==> config.mk <==
export PLATFORM = ihp-sg13g2
export DESIGN_NAME = reg_serial_tx_flat
export DESIGN_NICKNAME = d
export VERILOG_FILES = /design/src/rtl/reg_xfer_pkg.sv /design/src/rtl/reg_serial_tx_if.sv /design/src/rtl/reg_xfer_shifter.sv /design/src/rtl/reg_serial_tx.sv /design/src/flat_wrapper.sv
export SDC_FILE = /design/constraint.sdc
export NUM_CORES = 1
export LEC_CHECK = 0
export ABC_AREA = 0
export BUFFER_PORTS_ARGS = -buffer_cell sg13g2_buf_2
export CORE_AREA = 22 22 85 88
export CTS_CLUSTER_DIAMETER = 50
export DETAILED_ROUTE_END_ITERATION = 8
export DIE_AREA = 0 0 107 110
export GPL_ROUTABILITY_DRIVEN = 0
export GPL_TIMING_DRIVEN = 0
export PLACE_DENSITY_LB_ADDON = 0.1
export SYNTH_ARGS = -nofsm -noshare
export SYNTH_HDL_FRONTEND = slang
export SYNTH_SLANG_ARGS = --single-unit
==> constraint.sdc <==
create_clock -name CLK -period 1.2 [get_ports CLK]
set_input_delay 0.06 -clock CLK [delete_from_list [all_inputs] [get_ports CLK]]
set_output_delay 0.06 -clock CLK [all_outputs]
set_load 0.02 [all_outputs]
==> src/rtl/reg_xfer_pkg.sv <==
// reg_xfer_pkg: state type, default width and parity helper shared by the serial transmitter and receiver.
package reg_xfer_pkg;
   typedef enum logic {IDLE, SHIFT} state_t;
   localparam int DEFAULT_WIDTH = 3;
   localparam int PARITY_MAX_W = 64;
   function automatic logic even_parity(input logic [PARITY_MAX_W-1:0] v);
      return ^v;
   endfunction
endpackage

==> src/rtl/reg_serial_tx_if.sv <==
// reg_serial_tx_if: parallel load handshake and serial output bundle of the transmitter.
interface reg_serial_tx_if #(parameter int WIDTH = 3);
   logic [WIDTH-1:0] D;
   logic Load;
   logic Ready;
   logic SOut;
   logic SValid;
   logic Done;
   modport master(output D, Load, input Ready, SOut, SValid, Done);
   modport slave(input D, Load, output Ready, SOut, SValid, Done);
endinterface

==> src/rtl/reg_xfer_shifter.sv <==
// reg_xfer_shifter: loadable shift register exposing its head bit, direction set by MSB_FIRST.
module reg_xfer_shifter #(
   parameter int WIDTH = 3,
   parameter bit MSB_FIRST = 1'b0
) (
   input  logic             clk,
   input  logic             rst,
   input  logic             load,
   input  logic             shift_en,
   input  logic [WIDTH-1:0] d,
   output logic             head
);
   logic [WIDTH-1:0] sr_q, sr_d;
   always_comb begin
      sr_d = load ? d : shift_en ? (MSB_FIRST ? sr_q << 1 : sr_q >> 1) : sr_q;
   end
   always_ff @(posedge clk or posedge rst) begin
      if (rst) sr_q <= '0;
      else     sr_q <= sr_d;
   end
   assign head = MSB_FIRST ? sr_q[WIDTH-1] : sr_q[0];
endmodule

==> src/rtl/reg_serial_tx.sv <==
// reg_serial_tx: captures D on Load when idle and sends it one bit per CLK with SValid framing and a Done pulse.
// Define REG_SERIAL_TX_PARITY_EN to append an even-parity bit to each frame.
module reg_serial_tx
   import reg_xfer_pkg::*;
#(
   parameter int WIDTH = DEFAULT_WIDTH,
   parameter bit MSB_FIRST = 1'b0
) (
   input logic CLK,
   input logic RST,
   reg_serial_tx_if.slave bus
);
`ifdef REG_SERIAL_TX_PARITY_EN
   localparam int FLEN = WIDTH + 1;
`else
   localparam int FLEN = WIDTH;
`endif
   localparam int CW = $clog2(WIDTH + 2);
   state_t state_q, state_d;
   logic [CW-1:0] cnt_q, cnt_d;
   logic head, load, last;
   assign load = (state_q == IDLE) && bus.Load;
   always_comb begin
      last = (state_q == SHIFT) && (cnt_q == CW'(FLEN - 1));
      state_d = load ? SHIFT : last ? IDLE : state_q;
      cnt_d = load ? '0 : (state_q == SHIFT) ? cnt_q + 1'b1 : cnt_q;
   end
   always_ff @(posedge CLK or posedge RST) begin
      if (RST) begin
         state_q <= IDLE;
         cnt_q   <= '0;
      end else begin
         state_q <= state_d;
         cnt_q   <= cnt_d;
      end
   end
   reg_xfer_shifter #(.WIDTH(WIDTH), .MSB_FIRST(MSB_FIRST)) u_shifter (
      .clk(CLK),
      .rst(RST),
      .load(load),
      .shift_en(state_q == SHIFT),
      .d(bus.D),
      .head(head)
   );
`ifdef REG_SERIAL_TX_PARITY_EN
   // parity is latched with the word so later D changes cannot affect it
   logic par_q, par_d;
   always_comb begin
      par_d = load ? even_parity(PARITY_MAX_W'(bus.D)) : par_q;
   end
   always_ff @(posedge CLK or posedge RST) begin
      if (RST) par_q <= 1'b0;
      else     par_q <= par_d;
   end
   assign bus.SOut = (state_q == SHIFT) && (cnt_q < CW'(WIDTH) ? head : par_q);
`else
   assign bus.SOut = (state_q == SHIFT) && head;
`endif
   assign bus.Ready  = state_q == IDLE;
   assign bus.SValid = state_q == SHIFT;
   assign bus.Done   = last;
endmodule
==> src/flat_wrapper.sv <==
// flat-port wrapper written by rule: the top's interface ports become plain ports
module reg_serial_tx_flat import reg_xfer_pkg::*;
#(
   parameter int WIDTH = DEFAULT_WIDTH,
   parameter bit MSB_FIRST = 1'b0
)
  (CLK, RST, bus_D, bus_Load, bus_Ready, bus_SOut, bus_SValid, bus_Done);
  reg_serial_tx_if #(.WIDTH(WIDTH)) bus_i ();
  input logic CLK;
  input logic RST;
  input wire logic [$bits(bus_i.D)-1:0] bus_D;
  input wire logic [$bits(bus_i.Load)-1:0] bus_Load;
  output wire logic [$bits(bus_i.Ready)-1:0] bus_Ready;
  output wire logic [$bits(bus_i.SOut)-1:0] bus_SOut;
  output wire logic [$bits(bus_i.SValid)-1:0] bus_SValid;
  output wire logic [$bits(bus_i.Done)-1:0] bus_Done;
  assign bus_i.D = bus_D;
  assign bus_i.Load = bus_Load;
  assign bus_Ready = bus_i.Ready;
  assign bus_SOut = bus_i.SOut;
  assign bus_SValid = bus_i.SValid;
  assign bus_Done = bus_i.Done;
  reg_serial_tx #(.WIDTH(WIDTH), .MSB_FIRST(MSB_FIRST)) u_core (.CLK(CLK), .RST(RST), .bus(bus_i));
endmodule
==> impl_metrics.yaml <==
critical_path:
  path_cells: "buf_8, buf_1, and2_1, buf_2"
  critPathBufInv: 3
  end_kind: "output pin"
  startpoint_type: "flop"
  worst_ep_arrival_time_ps: 840
  slowest_stage: "dfrbpq_1"
  worstPathRequired_ps: 1140
  max_stage_delay_ps: 210
  path_max_fanout: 8
  path_delay_family: "buffers and inverters"
  crit_type: "reg -> out"
cts:
  numClockSinks: 7
  hold_buffers: 0
  cts_resized: 0
  postCtsSetupBuffers: 0
  root_buffer: "buf_2"
  path_clk_slew_ps: 50
  insertion_delay_ps: 150
  htreeDepth: 1
  clock_path_buffers: 2
  numCtsBuffers: 3
  cts_tree: "done"
timing:
  period_needed_ps: 900
  max_slew_margin_pct: 91.5
  drv_fanout: 0
  tightest_slew_ps: 213
  setup_viol: 0
  fin_skew_ps: 5.18
  hold_viol: 0
  drv_slew: 0
  setup_slack_ps: 300
  period_share_pct: 75.0
  setup_tns_ps: 0
  rsz0062_at_grt: "false"
  fmax_mhz: 1110
global_routing:
  grt_pass1_vias: 296
  grt_max_degree: 9
  grt_pass1_wl_mm: 1.92
  overflow: 0
  antenna_found_initial: 0
  grt_util_all_layers_pct: 1.64
pwr:
  p_clk_share_pct: 12.1
  switching_share_pct: 29.2
  power.share.sequential_pct: 55.5
  p_total_w: 0.000903
  switching_power_w: 0.000263
  power.leakage_nw: 207
  p_int_w: 0.000639
  p_per_area_nw_per_um2: 1200
  vdd_ir_drop_max_mv: 4.29
  p_comb_share_pct: 32.4
floorplanning:
  coreArea_um2: 4040
  die_area_um2: 11800
  die_h_um: 110
  rows: 17
  taps: 0
  start_util_pct: 15.7
  ios: 10
  fp.dieW_um: 107
cells_and_area:
  instances_no_fill: 51
  final_net_count: 58
  diodes: 0
  fin_area_um2: 755
  drive_above_1_share_pct: 33.3
  syn_to_final_growth_pct: 19.2
synthesis:
  synth_nets: 43
  synth_cell_type_count: 15
  yosysSeqAreaShare_pct: 54.2
  synth_seq_cells: 7
  synth.avg_cell_area_um2: 17.1
  synthCells: 37
  yosys_warnings: 1
  syn_area_um2: 633
placed_design:
  dpl.cell_count: 47
  post_dp_cell_area_um2: 722
  port_buffers: 9
  dp_hpwl_um: 924
  post-place-ws_ps: 441
detailed_routing:
  viasPerCell: 5.37
  ant_nets: 0
  drt-wirelength-per-cell_um: 23.6
  drt-total-wl_mm: 1.20
  vias: 274
  drt_pass1_iterations: 2
  drtIter0Drc: 7
  drc: 0
flow_run:
  cap_viol_max_count: 0
worst_hold_path:
  hp-class: "in -> reg"
outcome:
  status: "finished clean"
-- worst register-to-register path, delay by kind of cell, from the launching register on --
| kind | cells | stage delay [ps] |
|---|---|---|
| compound gates | 1 | 90 |
| buf+inv | 3 | 330 |
| flops | 1 | 210 |
-- cell usage after synthesis, drive strengths merged --
| master | instances | area [um^2] |
|---|---|---|
| a21oi | 4 | 36.3 |
| xnor2 | 1 | 14.5 |
| nor2 | 1 | 7.26 |
| o21ai | 5 | 45.4 |
| nand2 | 5 | 39.9 |
| dfrbpq | 7 | 343 |
| xor2 | 1 | 14.5 |
| buf | 1 | 23.6 |
| and2 | 4 | 36.3 |
| nand3 | 3 | 27.2 |
| nor3 | 1 | 16.3 |
| inv | 4 | 29.0 |
-- cells by family after synthesis --
kind of cell              count (synthesis)  share of synthesized area, %
and+or+nand+nor                          14                          20.1
AOI/OAI and AO/OA                         9                          12.9
DFF                                       7                          54.2
buffers and inverters                     5                          8.31
xor gates and xnor gates                  2                          4.58
-- path summary, 6_finish.rpt --
kind | from | endpoint | slack, ps | cells after the start
min in group asynchronous | RST | u_core.cnt_q[1]$_DFFE_PP0P_ | 280 | 2
worst max-delay path | u_core.bus.SValid$_DFFE_PP0P_ | bus_Done | 300 | 4
worst min-delay path | bus_D[2] | u_core.u_shifter.sr_q[2]$_DFFE_PP0P_ | 80 | 3
worst min register to register | u_core.u_shifter.sr_q[2]$_DFFE_PP0P_ | u_core.u_shifter.sr_q[1]$_DFFE_PP0P_ | 290 | 2
worst max register to register | u_core.bus.SValid$_DFFE_PP0P_ | u_core.cnt_q[1]$_DFFE_PP0P_ | 450 | 4
max in group asynchronous | RST | u_core.cnt_q[2]$_DFFE_PP0P_ | 890 | 2
-- metrics by stage --
stage          utilization (%)  hold WS (ps)
3_5_place_dp              17.9           253
3_3_place_gp              17.7           248
4_1_cts                   18.7          78.9
2_1_floorplan                -           162
6_report                  18.7          83.0
5_1_grt                   18.7          89.5
-- state kept, by name (all words and copies together), names as in the netlist --
signal	count
u_core.u_shifter.sr_q	3
u_core.cnt_q	3
u_core.bus.SValid	1
-- cell usage in the layout (no fill, tap or decap), drive strengths merged --
cell type | netlist | final
buf | 1 | 14
dfrbpq | 7 | 7
nor2 | 1 | 1
nor3 | 1 | 1
xnor2 | 1 | 1
inv | 4 | 5
nand3 | 3 | 3
a21oi | 4 | 4
xor2 | 1 | 1
and2 | 4 | 4
nand2 | 5 | 5
o21ai | 5 | 5
-- layer usage --
metal   track usage [%]  part of all wire, %  vias to the layer above  wire length, um
Metal3             2.99                   49                        0              586
Metal2             3.64                   51                      118              617
Metal1                -                    -                      156                -
Metal4                0                    0                        0                0
Metal5                0                    0                        -                0
-- cell type report --
cell class,instances,area (um^2)
buffer,1,23.6
clock buffer,3,27.2
clock inverter,1,5.44
fill,303,3290
inverter,4,29.0
multi-input combinational,25,238
sequential,7,343
timing repair buffer,10,88.9
-- power groups by stage --
stage                     sequential (W)  clock, W  combinational, W
final                           0.000501  0.000109          0.000293
after global routing            0.000511  0.000127          0.000330
after CTS                       0.000502  0.000116          0.000302
after detailed placement        0.000507         0          0.000300
after global placement          0.000506         0          0.000293
after floorplan                 0.000505         0          0.000201
Note: power is estimated with default switching activity, not from simulation.
